**src/rtl/tdm_mux_n.sv**
```systemverilog
// Registered N:1 word multiplexer with manual select and round-robin TDM scan.
// Each scanned channel is held for DWELL enabled cycles; wrap marks the end of a full sweep.
module tdm_mux_n #(
  parameter int WIDTH    = 1,
  parameter int CHANNELS = 4,
  parameter int SEL_W    = 2,
  parameter int DWELL    = 1
) (
  input  logic                      clk,
  input  logic                      reset,
  input  logic                      enable,
  input  logic                      mode,
  input  logic [SEL_W-1:0]          sel,
  input  logic [CHANNELS*WIDTH-1:0] in_bus,
  output logic [WIDTH-1:0]          out1,
  output logic [SEL_W-1:0]          out_chan,
  output logic                      out_valid,
  output logic                      wrap
);

  localparam int SLOTS = 2 ** SEL_W;
  localparam logic [SEL_W-1:0] LAST_CHAN = SEL_W'(CHANNELS - 1);
  localparam logic [7:0]       LAST_CNT  = 8'(DWELL - 1);

  logic [WIDTH-1:0] chan [SLOTS];

  logic [WIDTH-1:0] out1_reg, out1_next;
  logic [SEL_W-1:0] out_chan_reg, out_chan_next;
  logic             out_valid_reg, out_valid_next;
  logic             wrap_reg, wrap_next;
  logic [SEL_W-1:0] ptr_reg, ptr_next;
  logic [7:0]       cnt_reg, cnt_next;
  logic             mode_prev_reg;

  logic [SEL_W-1:0] eff_ptr;
  logic [7:0]       eff_cnt;
  logic             sel_legal;

  // Unused select codes map to zero so every index of chan[] is defined.
  generate
    for (genvar gi = 0; gi < SLOTS; gi++) begin : g_chan
      if (gi < CHANNELS) begin : g_used
        assign chan[gi] = in_bus[gi*WIDTH +: WIDTH];
      end else begin : g_unused
        assign chan[gi] = '0;
      end
    end
  endgenerate

  // Entering scan mode restarts the sweep at channel 0 with a full dwell.
  assign eff_ptr   = mode_prev_reg ? ptr_reg : '0;
  assign eff_cnt   = mode_prev_reg ? cnt_reg : '0;
  assign sel_legal = (32'(sel) < CHANNELS);

  always_comb begin
    out1_next      = out1_reg;
    out_chan_next  = out_chan_reg;
    out_valid_next = 1'b0;
    wrap_next      = 1'b0;
    ptr_next       = ptr_reg;
    cnt_next       = cnt_reg;
    if (enable) begin
      if (!mode) begin
        ptr_next = '0;
        cnt_next = '0;
        if (sel_legal) begin
          out1_next      = chan[sel];
          out_chan_next  = sel;
          out_valid_next = 1'b1;
        end
      end else begin
        out1_next      = chan[eff_ptr];
        out_chan_next  = eff_ptr;
        out_valid_next = 1'b1;
        wrap_next      = (eff_ptr == LAST_CHAN) && (eff_cnt == LAST_CNT);
        if (eff_cnt == LAST_CNT) begin
          cnt_next = '0;
          ptr_next = (eff_ptr == LAST_CHAN) ? '0 : eff_ptr + 1'b1;
        end else begin
          cnt_next = eff_cnt + 8'd1;
          ptr_next = eff_ptr;
        end
      end
    end
  end

  always_ff @(posedge clk) begin
    if (reset) begin
      out1_reg      <= '0;
      out_chan_reg  <= '0;
      out_valid_reg <= 1'b0;
      wrap_reg      <= 1'b0;
      ptr_reg       <= '0;
      cnt_reg       <= '0;
      mode_prev_reg <= 1'b0;
    end else begin
      out1_reg      <= out1_next;
      out_chan_reg  <= out_chan_next;
      out_valid_reg <= out_valid_next;
      wrap_reg      <= wrap_next;
      ptr_reg       <= ptr_next;
      cnt_reg       <= cnt_next;
      mode_prev_reg <= mode;
    end
  end

  assign out1      = out1_reg;
  assign out_chan  = out_chan_reg;
  assign out_valid = out_valid_reg;
  assign wrap      = wrap_reg;

endmodule

```
**config.mk**
```make
export PLATFORM = ihp-sg13g2
export DESIGN_NAME = tdm_mux_n
export DESIGN_NICKNAME = d
export VERILOG_FILES = /design/src/rtl/tdm_mux_n.sv
export SDC_FILE = /design/constraint.sdc
export NUM_CORES = 1
export LEC_CHECK = 0
export BUFFER_PORTS_ARGS = -buffer_cell sg13g2_buf_2
export CAP_MARGIN = 30
export CORE_MARGIN = 20
export CORE_UTILIZATION = 30
export DETAILED_ROUTE_END_ITERATION = 6
export SYNTH_ARGS = -nofsm -noshare
export SYNTH_HDL_FRONTEND = slang
export SYNTH_SLANG_ARGS = --single-unit
```
**constraint.sdc**
```tcl
create_clock -name clk -period 0.97 [get_ports clk]
set_input_delay 0.1455 -clock clk [delete_from_list [all_inputs] [get_ports clk]]
set_output_delay 0.1455 -clock clk [all_outputs]
set_load 0.05 [all_outputs]
```
== Word-level counts from Yosys, hierarchy flattened ==
Cells that the tools add are included.
W data, S select, Z words.

* Mux-type cells: 16
* Divide/modulo/power cells: 0
* Multiply operators: 0
* Add/subtract/negate cells: 2
* Shift-type cells: 0
* Reduce and logical (&&, ||, !) cells: 3
* Bitwise operators: 4
* Order comparisons: 2
* Equality and inequality tests: 1

{| class="wikitable"
|+ Operators by type and width
! cell !! number
|-
| $mux W8 || 3
|-
| $mux W2 || 5
|-
| $add A8 B1 Y8 const B || 1
|-
| $logic_not A8 Y1 || 1
|-
| $ge A3 B3 Y1 const B || 2
|-
| $mux W1 || 6
|-
| $not A2 Y3 || 2
|-
| $bmux W1 S2 || 2
|-
| $reduce_or A3 Y1 || 1
|-
| $add A2 B1 Y2 const B || 1
|-
| $eq A2 B2 Y1 const B || 1
|-
| $not A1 Y1 || 2
|-
| $logic_and A1 B1 Y1 || 1
|}

* ROM bits: 0
* Input bits: 10
* Memories kept: 0
* Bits in latches: 0
* Bits in registers: 16
* Memory bits (writable): 0
* Output and inout port bits: 5

== Longest topological paths before layout ==
Gate-level depths: netlist of the first run.

* Word-level depth: 6
* Mapped depth: 6

== Worst setup path after synthesis of the first run ==
OpenSTA, ideal clock, no wires.

* Path kind: register -> register
* From: register cnt_reg[0]
* To: register cnt_reg[6]
* Arrival time: 0.825 ns
* Clock period less this slack: 0.951 ns
* Path buffers: 1
* Data required time: 0.844 ns
* Stages on the path, launching flop included: 6
* Setup slack: 0.019 ns
* Setup time: 0.126 ns
* Cell sequence: dfrbpq_1 > and4_1 > buf_8 > nand4_1 > mux2_1 > a21oi_2

* Longest elaborated chain between the ends: 4
* Elaborated cells between the ends (all ways): 5

{| class="wikitable"
|+ RTL lines
! item !! RTL line !! source
|-
| start, declared || 32 || <nowiki>logic [7:0] cnt_reg, cnt_next;</nowiki>
|-
| start signal, assigned || 102 || <nowiki>cnt_reg <= cnt_next;</nowiki>
|-
| $mux W8 (*) || 52 || <nowiki>assign eff_cnt = mode_prev_reg ? cnt_reg : '0;</nowiki>
|-
| $add A8 B1 Y8 or $logic_not A8 Y1 (tied branches) || 80, 76 ||
|-
| $mux W8 (*) || 76 || <nowiki>if (eff_cnt == LAST_CNT) begin</nowiki>
|-
| $mux W8 (*) || 63 || <nowiki>if (!mode) begin</nowiki>
|}

Mark *: on every way between the ends. The rest lies on a longest branch, timed or not.
A chain may end at the register's enable or synchronous reset.

== Final worst setup path of the first run ==
* From: register cnt_reg[3]
* To: register ptr_reg[0]

* Longest elaborated chain between the ends: 4

{| class="wikitable"
|+ RTL lines
! item !! RTL line !! source
|-
| $mux W8 || 52 ||
|-
| $logic_not A8 Y1 || 76 ||
|-
| $mux W2 || 76 ||
|-
| $mux W2 || 63 ||
|-
| end signal, assigned || 101 || <nowiki>ptr_reg <= ptr_next;</nowiki>
|-
| end, declared || 31 || <nowiki>logic [SEL_W-1:0] ptr_reg, ptr_next;</nowiki>
|}

Every way passes these cells.

==> impl_results.md, run 1 <==
* Status: finished, final reports clean
* Drt wl/cell at 21.6 microns
* Max Clk Rate at 1110 MHz
* Commonest non-fill, non-tap cell in the layout: buf_2
* Delay-heaviest family, CP: simple AND/OR/NAND/NOR gates
* Setup_tns at 0 ns
* Clock Skew at 0.00201 ns
* Hold Crit Endpoint: out_valid$_SDFF_PP0_
* Setup-violating endpoint count in the final report at 0
* Setup Crit Path Kind: reg2reg
* Slew @ Worst Pin at roughly 0.18 ns
* CP startpoint: cnt_reg[3]$_SDFFE_PP0P_
* Seq cells post-synth at 16
* DP Wirelength at 2510 microns
* Max IR drop VDD at around 7.4 mV
* Min-Delay Startpoint: reset
* Rel. slew slack at 93.0%
* Die ar. at 13,400 sq um
* Reg-to-reg slack, setup at 0.07 ns
* Crit. End Element: flop
* Clock transition at path regs at around 0.040 ns
* Vias in the first global route at 868
* Seq. cell area at 787 sq um
* TritonCTS buffer count at 5
* # DRC at 0
* Hold Path Class: in2reg
* Hold slack at 0.149 ns
* Type of origin of the critical path: flop
* Worst Path Arrival at 0.93 ns
* Final GP Congestion at roughly 0.53
* Final Slew Violations at 0
* Yosys cell types at 30
* Crit path cell chain: nor4_2 > and2_1 > o21ai_1 > a221oi_1
* Synth top area share at 45.4%
* Most frequent cells in the layout: 18 x buf_2, 16 x tiehi, 14 x dfrbpq_1, 11 x nor2_1, 11 x buf_1
* Total grt overflow at 0
* Multi-input logic area at around 820 sq um
* Max-fanout violation count at 0
* DR vias/cell at a little over 6
* Worst hold stages at 2
* Area leader, netlist: dfrbpq_1
* Post-Syn Area per Cell at around 16 sq um
* Antenna diodes at 0
* Total global-route track usage at 3.57%
* Filler cells at 352
* CTS H-tree depth at 2
* Hold_buf cts at 0
* Required @ worst endpoint at 1.00 ns
* CTS Sinks at 16
* Synth-to-layout area growth at 19.7%
* Initial Utilization at between 30% and 40%
* DR pass1 iterations at 4
* Die X at 116 microns
* Max reg flops at 8
* Row count at 19
* Worst R2R Start: cnt_reg[3]$_SDFFE_PP0P_
* Seq/Total Area, Yosys at 45.4%
* Hold Fails Final Rpt at 0
* R2R Path End: ptr_reg[0]$_SDFFE_PP0P_
* Cells after Synth at 107
* Routed Antenna Nets at 0
* CP max stage delay at 0.20 ns
* Synthesized area at 1730 sq um
* # port buffers at 14
* Fraction of layout cells with a size suffix above 1 at 21.3%
* Slowest-stage cell, CP: dfrbpq_1
* CTS root buf: buf_4
* Max cap viols at 0
* Lkg Pwr at 216 nW
* Initial antenna violation count at 0
* Die Span Y at 116 microns
* CTS tree: built
* Critical path fanouts, max at 4
* DR vias at 910
* RSZ-0062 raised after global routing: no
* Final #Nets at between 150 and 200
* Core Region at 5410 sq um
* Period minus WS final at around 0.90 ns
* Pwr Density at approximately 660 nW/um^2
* Tap Count at 0
* Synth warnings at 1
* Top post-synthesis cells by area: dfrbpq_1 45%, buf_8 5.5%, a21oi_1 5.3%
* Reg2Reg Depth at 4
* I/O pin count at 15
* Worst skew pair latency at 0.18 ns
* Final wirelength at 3240 microns
* First-pass GRT wire length at 5360 microns
* WP buf/inv at 0
* 1st-iter DRT viols at 57
* Final period util at between 90% and 100%
* Largest net degree at the start of global routing at 9
* Clk buf depth at 2
==> cells by family after synthesis <==
group | Yosys count | share of synthesized area (%)
AOI/OAI and AO/OA | 26 | 15.4
other | 1 | 0.420
DFF | 16 | 45.4
and+or+nand+nor | 50 | 27.3
muxes | 3 | 3.15
buffers and inverters | 11 | 8.30
==> layout make-up <==
| cell class | count | area share, % |
|---|---|---|
| repair buffers | 29 | 11.8 |
| inverters | 5 | 1.32 |
| tie cells | 16 | 5.61 |
| flip-flops and latches | 16 | 38.1 |
| multi-input cells | 79 | 39.7 |
| clock buffers | 5 | 3.51 |
==> power breakdown <==
part	internal [mW]	switching, mW
registers	0.909	0.00828
logic	0.0414	0.0704
clock network	0.188	0.145
==> cells in the mapped netlist <==
cell type   n
a21o_1      1
a21oi_1    10
a21oi_2     1
a221oi_1    3
a22oi_1     3
and2_1      1
and3_1      1
and4_1      2
buf_1       1
buf_4       1
buf_8       4
dfrbpq_1   16
inv_1       5
mux2_1      3
nand2_1     5
nand2_2     1
nand2b_1    3
nand3_1     7
nand3b_1    2
nand4_1     4
nor2_1     11
nor2b_1     3
nor3_1      3
nor4_1      2
o21ai_1     8
or2_1       2
or2_2       1
or3_1       1
or4_2       1
tiehi       1
==> metal layers <==
layer | wire length [microns] | vias to the layer above | GRT usage (%) | part of all wire [%]
Metal3 | 1340 | 23 | 5.15 | 41
Metal1 | - | 470 | - | -
Metal2 | 1790 | 417 | 9.74 | 55
Metal4 | 110 | 0 | 0 | 3.4
Metal5 | 0 | - | 0 | 0
==> worst max-delay path by stage <==
stage | endpoint | slack [ns] | cells past startpoint
2_1_floorplan | cnt_reg[6]$_SDFFE_PP0P_ | 0.02 | 5
3_3_place_gp | ptr_reg[1]$_SDFFE_PP0P_ | 0.08 | 5
3_5_place_dp | cnt_reg[4]$_SDFFE_PP0P_ | 0.01 | 5
4_1_cts | ptr_reg[0]$_SDFFE_PP0P_ | 0.02 | 4
5_1_grt | cnt_reg[7]$_SDFFE_PP0P_ | 0.008 | 5
6_report | ptr_reg[0]$_SDFFE_PP0P_ | 0.07 | 4
==> timing repair <==
action | in CTS | in global routing
setup buffers | 0 | 1
gates resized for setup | 1 | 6
endpoints found under the setup margin | 1 | 5
pin swaps | 0 | 2
==> through the flow <==
stage / power [mW] / setup WS (ns) / util [%] / std cells / instance area (sq um)
after global routing: 1.41 / 0.00756 / 38.2 / 150 / 2070
after CTS: 1.37 / 0.0213 / 37.4 / 149 / 2030
after detailed placement: 1.03 / 0.0135 / 36.1 / 144 / 1950
after floorplan: 1.00 / 0.0193 / - / 122 / 1840
after global placement: 1.03 / 0.0786 / 36.1 / 144 / 1950
final: 1.36 / 0.0698 / 38.2 / 150 / 2070
(Power assumes the default switching activity.)
==> run 2, diff against run 1 <==
Settings changed: ABC_AREA from default to 1, CAP_MARGIN 30 to default, GPL_ROUTABILITY_DRIVEN from default to 0.
==> run 2 against run 1 <==
Compared with the run above:
- the flow now finishes with violations (setup timing)
- sequential share of layout area fell by 1.0 points
- non-clock buffer count rose by 2
- utilization rose by 4.2 points
- register-to-register slack got worse by 0.13 ns
- setup slack got worse by 0.13 ns
- largest cell class is now registers
- clock skew rose by 0.0026 ns
- cell count rose by 15%
- maximum frequency fell by 13%
- synthesized cell count rose by 13%
- clock-buffer cell count rose by 3
==> impl_results.md, run 2 <==
* Fraction of layout cells with a size suffix above 1 at 22.0% (+0.63 points)
* Antenna diodes at 0 (unchanged)
* Setup-violating endpoint count in the final report at 6 (+6)
* Critical path fanouts, max at 7 (+3)
* Max Clk Rate at 968 MHz (-13%)
* Worst Path Arrival at 1.10 ns (+0.17 ns)
* Vias in the first global route at 868 (unchanged)
* # port buffers at 14 (unchanged)
* Clock Skew at 0.00459 ns (+0.00258 ns)
* DR vias at 926 (+1.8%)
* DR vias/cell at 5.35 (-12%)
* Post-Syn Area per Cell at 13.5 sq um (-17%)
* Hold Path Class: in2reg
* Failing checks: setup timing
* Synthesized area at 1630 sq um (-5.7%)
* Max reg flops at 8 (unchanged)
* CTS root buf: buf_4
* Drt wl/cell at 18.0 microns (-17%)
* Max-fanout violation count at 0 (unchanged)
* I/O pin count at 15 (unchanged)
* Area leader, netlist: dfrbpq_1
* Routed Antenna Nets at 0 (unchanged)
* Period minus WS final at 1.03 ns (+0.132 ns)
* Final #Nets at 182 (+12%)
* Total global-route track usage at 3.60% (+0.029 points)
* Status: finished, violations left
* Rel. slew slack at 94.1% (+1.2 points)
* Core Util, Final at 42.4% (+4.2 points)
* Tap Count at 0 (unchanged)
* Worst skew pair latency at 0.19 ns (about the same)
* First-pass GRT wire length at 4960 microns (-7.4%)
* Commonest non-fill, non-tap cell in the layout: nand2_1
* TritonCTS buffer count at 5 (unchanged)
* Die Span Y at 114 microns (-1.9%)
* Max cap viols at 0 (unchanged)
* Yosys cell types at 17 (-43%)
* Slew @ Worst Pin at 0.147 ns (-0.0295 ns)
* 1st-iter DRT viols at 92 (+61%)
* Die X at 114 microns (-1.9%)
* Post-DP Area at 1940 sq um (-0.84%)
* Setup Slack @ Placement at -0.0338 ns (-0.0474 ns)
* Synth cell count leaders: 30 x nand2_1, 18 x inv_1, 16 x a21oi_1, 16 x dfrbpq_1, 12 x nand3_1
* Synth top area share at 48.1% (+2.7 points)
* CTS Sinks at 16 (unchanged)
* Fin area at 2120 sq um (+2.5%)
* Final Slew Violations at 0 (unchanged)
* Reg2Reg Depth at 8 (+4)
* Power, Total at 1.40 mW (+2.9%)
* Hold Fails Final Rpt at 0 (unchanged)
* Top post-synthesis cells by area: dfrbpq_1 48%, nand2_1 13%, a21oi_1 8.9%
* Inst Count DP at 159 (+10%)
* Worst hold stages at 2 (unchanged)
* Initial Utilization at 32.6% (+0.69 points)
* Setup Crit Path Kind: reg2reg
* RSZ-0062 raised after global routing: yes
* Setup_tns at -0.216 ns (-0.216 ns)
* Seq/Total Area, Yosys at 48.1% (+2.7 points)
* Required @ worst endpoint at 1.03 ns (+0.03 ns)
* Seq cells post-synth at 16 (unchanged)
* # DRC at 0 (unchanged)
* Hold slack at 0.133 ns (-0.0153 ns)
* Crit. End Element: flop
* Synth warnings at 1 (unchanged)
* Hold_buf cts at 0 (unchanged)
* Lkg Pwr at 183 nW (-15%)
* Largest net degree at the start of global routing at 9 (unchanged)
* Synth-to-layout area growth at 30.1%
* Initial antenna violation count at 0 (unchanged)
* Clock transition at path regs at 0.04 ns (about the same)
* Fin cells at 173 (+15%)
* Final setup margin at -0.0626 ns (-0.132 ns)
* Total grt overflow at 0 (unchanged)
* CTS H-tree depth at 2 (unchanged)
* CTS tree: built
* DP Wirelength at 2410 microns (-3.7%)
* Max IR drop VDD at 5.43 mV (-27%)
* Cells after Synth at 121 (+13%)
* Clk buf depth at 2 (unchanged)
* Row count at 18 (-1)
* Type of origin of the critical path: flop
* Most frequent cell after synthesis: nand2_1
* Final period util at 106% (+14 points)
* DR pass1 iterations at 4 (unchanged)
* Core Region at 5000 sq um (-7.7%)
* Top FF cell, synth: dfrbpq_1
* Most frequent cells in the layout: 24 x nand2_1, 17 x inv_1, 17 x buf_1, 17 x buf_2, 16 x tiehi
* Final wirelength at 3110 microns (-4.0%)
* Filler cells at 334 (-5.1%)
* Die ar. at 12,900 sq um (-3.7%)
* Pwr Density at 662 nW/um^2 (+0.42%)
## run 2: changes by cell type after synthesis, sizes merged, moves of 4 or more
cell,delta
buf,-4
nor2,-6
nand3,+5
inv,+14
a21oi,+5
nand2,+25
nand4,-4
## run 2: cells by family after synthesis
group / share of synthesized area, %
AO/OA/AOI/OAI: 17.1
buffers and inverters: 7.35
flip-flops: 48.1
other: 0.445
AND/OR/NAND/NOR: 26.9
## run 2: power breakdown
part / switching (mW) / internal (mW)
Clock: 0.168 / 0.224
Combinational: 0.0648 / 0.0299
Sequential: 0.00667 / 0.908
## run 2: final cells by class
class                      count  area (sq um)  area share, %
sequential                    16           786           37.1
clock buffer                   8          94.3           4.45
inverter                      19           107           5.05
timing repair buffer          31           256           12.1
multi-input combinational     83           760           35.9
tie                           16           116           5.48
## run 2: what timing repair did
item                       in CTS  in global routing
pin swaps                       1                  5
gates resized for setup         1                 11
setup endpoints to repair       5                  8
setup buffers                   2                  4
hold endpoints to repair        0                  0
## run 2: worst max-delay path, cell delays in order, from the launching register on
cell and delay [ns]:
dfrbpq_2 0.23, nand2_2 0.08, nor2b_2 0.06, nand3_1 0.11
nor3_2 0.15, nand2_2 0.09, nand2_2 0.03, nand3_1 0.07
a21oi_1 0.07
## run 2: worst paths after layout
path | slack, ns | from | endpoint
max | -0.06 | mode_prev_reg$_SDFF_PP0_ | cnt_reg[7]$_SDFFE_PP0P_
min | 0.13 | reset | ptr_reg[0]$_SDFFE_PP0P_
max reg2reg | -0.06 | mode_prev_reg$_SDFF_PP0_ | cnt_reg[7]$_SDFFE_PP0P_
min reg2reg | 0.30 | cnt_reg[7]$_SDFFE_PP0P_ | cnt_reg[7]$_SDFFE_PP0P_
## run 2: layer usage
layer | track usage, % | wire length, microns | part of all wire (%) | vias up
Metal1 | - | - | - | 496
Metal2 | 10.7 | 1850 | 60 | 403
Metal3 | 4.50 | 1110 | 36 | 27
Metal4 | 0 | 151 | 4.9 | 0
Metal5 | 0 | 0 | 0 | -
==> run 3, diff against run 2 <==
==> constraint.sdc (replaced) <==
create_clock -name clk -period 0.97 [get_ports clk]
set_input_delay 0.097 -clock clk [delete_from_list [all_inputs] [get_ports clk]]
set_output_delay 0.097 -clock clk [all_outputs]
set_load 0.05 [all_outputs]
==> run 3 against run 2 <==
Compared with the run above:
- the flow still finishes with violations (setup timing)
- setup slack lost 0.015 ns
- clock power is essentially flat
- sequential share of layout area shrank 1.1 points
- critical path depth grew 2
- utilization grew 1.3 points
- cell area grew 3.2%
- total power grew 0.79%
- combinational power grew 9%
- die area is the same
- non-clock buffer count grew 7
- first-iteration DRC count shrank 54%
==> impl_results.md, run 3 (synthesis gave the netlist of run 2 again) <==
* Status: finished, violations left
* Failing checks: setup timing
* Core Region at 5000 sq um (unchanged)
* Fraction of layout cells with a size suffix above 1 at 22.8% (+0.81 points)
* Worst Path Arrival at 1.11 ns (about the same)
* Max IR drop VDD at 4.12 mV (-24%)
* 1st-iter DRT viols at 42 (-54%)
* Setup Slack @ Placement at -0.0265 ns (+0.00732 ns)
* Setup_tns at -0.371 ns (-0.155 ns)
* Final setup margin at -0.0775 ns (-0.0149 ns)
* Max Clk Rate at 955 MHz (-1.4%)
* Max cap viols at 0 (unchanged)
* DR pass1 iterations at 4 (unchanged)
* Period minus WS final at 1.05 ns (+0.0149 ns)
* Largest net degree at the start of global routing at 9 (unchanged)
* Row count at 18 (unchanged)
* RSZ-0062 raised after global routing: yes
* # port buffers at 14 (unchanged)
* Final period util at 108% (+1.5 points)
* First-pass GRT wire length at 5110 microns (+3.1%)
* Die X at 114 microns (unchanged)
* Comb power frac at 7.3% (+0.5 points)
* DP Wirelength at 2370 microns (-1.7%)
* Tap Count at 0 (unchanged)
* Hold_buf cts at 0 (unchanged)
* Filler cells at 328 (-1.8%)
* Commonest non-fill, non-tap cell in the layout: nand2_1
* Final Slew Violations at 0 (unchanged)
* Initial Utilization at 32.6% (unchanged)
* Hold Fails Final Rpt at 0 (unchanged)
* Crit. End Element: flop
* Most frequent CP cell: nand3_1
* # DRC at 0 (unchanged)
* CP max stage delay at 0.22 ns (about the same)
* Clock share of power at 28.0% (about the same)
* CTS tree: built
* TritonCTS buffer count at 5 (unchanged)
* Critical path fanouts, max at 7 (unchanged)
* Setup Crit Path Kind: reg2reg
* I/O pin count at 15 (unchanged)
* Synth-to-layout area growth at 34.2%
* CTS Sinks at 16 (unchanged)
* Max reg flops at 8 (unchanged)
* Vias in the first global route at 870 (+0.23%)
* Setup-violating endpoint count in the final report at 8 (+2)
* Worst skew pair latency at 0.19 ns (about the same)
* Slew @ Worst Pin at 0.166 ns (+0.0190 ns)
* Initial antenna violation count at 0 (unchanged)
* Antenna diodes at 0 (unchanged)
* Clock Skew at 0.00254 ns (-0.00205 ns)
* Final #Nets at 189 (+3.8%)
* Pwr Density at 646 nW/um^2 (-2.3%)
* Inst Count DP at 158 (-0.63%)
* Clk buf depth at 2 (unchanged)
* Final wirelength at 3250 microns (+4.3%)
* Required @ worst endpoint at 1.03 ns (about the same)
* Total global-route track usage at 3.79% (+0.19 points)
* Max-fanout violation count at 0 (unchanged)
* Net switching power at 0.246 mW (+2.3%)
* Rel. slew slack at 93.4% (-0.76 points)
* CTS H-tree depth at 2 (unchanged)
* Crit path cell chain: nand2_2 > nor2b_2 > nand3_1 > buf_1 > buf_2 > nor2_2 > inv_2 > nand2_1 > nand3_1 > a21oi_1
* CTS root buf: buf_4
* Type of origin of the critical path: flop
* DR vias at 957 (+3.3%)
* Internal power at 1.17 mW (+0.48%)
* DR vias/cell at 5.32 (-0.67%)
* Most frequent cells in the layout: 26 x nand2_1, 21 x buf_1, 19 x buf_2, 16 x tiehi
* Slowest-stage cell, CP: dfrbpq_2
* Drt wl/cell at 18.0 microns (+0.28%)
* Routed Antenna Nets at 0 (unchanged)
* Net Sw Frac at 17.4% (+0.26 points)
* Hold Path Class: in2reg
* Clock transition at path regs at 0.04 ns (about the same)
* Die Span Y at 114 microns (unchanged)
* Total grt overflow at 0 (unchanged)
* Fin cells at 180 (+4.0%)
* Power share of the sequential group at 64.7% (-0.6 points)
* Die ar. at 12,900 sq um (unchanged)
* Lkg Pwr at 181 nW (-1.2%)
* Power, Total at 1.41 mW (+0.79%)
[run 3: area by class of cell]
type / instances / area, sq um / area share, %
sequential: 16 / 786 / 35.9
multi-input combinational: 83 / 753 / 34.4
timing repair buffer: 38 / 327 / 14.9
tie: 16 / 116 / 5.31
inverter: 19 / 111 / 5.06
clock buffer: 8 / 94.3 / 4.32
[run 3: through the flow]
stage / area [sq um] / hold slack (ns) / util [%]
floorplan: 1740 / 0.150 / -
global placement: 1930 / 0.294 / 38.6
detailed placement: 1930 / 0.297 / 38.6
CTS: 2080 / 0.0945 / 41.6
global route: 2190 / 0.0938 / 43.8
finish: 2190 / 0.0936 / 43.8
[run 3: final timing paths]
| check | end | slack (ns) | start | depth (start not counted) |
|---|---|---|---|---|
| worst max-delay path | cnt_reg[5]$_SDFFE_PP0P_ | -0.08 | mode_prev_reg$_SDFF_PP0_ | 10 |
| worst min-delay path | ptr_reg[0]$_SDFFE_PP0P_ | 0.09 | reset | 2 |
| worst max register to register | cnt_reg[5]$_SDFFE_PP0P_ | -0.08 | mode_prev_reg$_SDFF_PP0_ | 10 |
| worst min register to register | cnt_reg[7]$_SDFFE_PP0P_ | 0.32 | cnt_reg[7]$_SDFFE_PP0P_ | 2 |
[run 3: layer usage]
layer   wire, microns  share of wire, %  GRT usage [%]  vias to the layer above
Metal5              0                 0              0                        -
Metal4            150               4.6              0                        0
Metal3           1130                35           4.79                       35
Metal2           1970                61           11.2                      414
Metal1              -                 -              -                      508
[run 3: critical path: cells and delay by family, from the launching register on]
family          cells  cell delay (ns)
flops               1             0.22
simple gates        6             0.41
compound gates      1             0.07
buf+inv             3             0.22
[run 3: power by group through the flow]
stage / Clock (mW) / Combinational [mW] / Sequential (mW)
6_report: 0.395 / 0.103 / 0.915
5_1_grt: 0.441 / 0.113 / 0.915
4_1_cts: 0.407 / 0.0945 / 0.914
3_5_place_dp: 0 / 0.0922 / 0.924
3_3_place_gp: 0 / 0.0905 / 0.924
2_1_floorplan: 0 / 0.0362 / 0.940
[run 3: timing repair]
action / in CTS / in global routing
gates cloned: 0 / 0
gates resized for setup: 1 / 15
pin swaps: 7 / 5
setup endpoints to repair: 5 / 9
setup buffers: 7 / 7
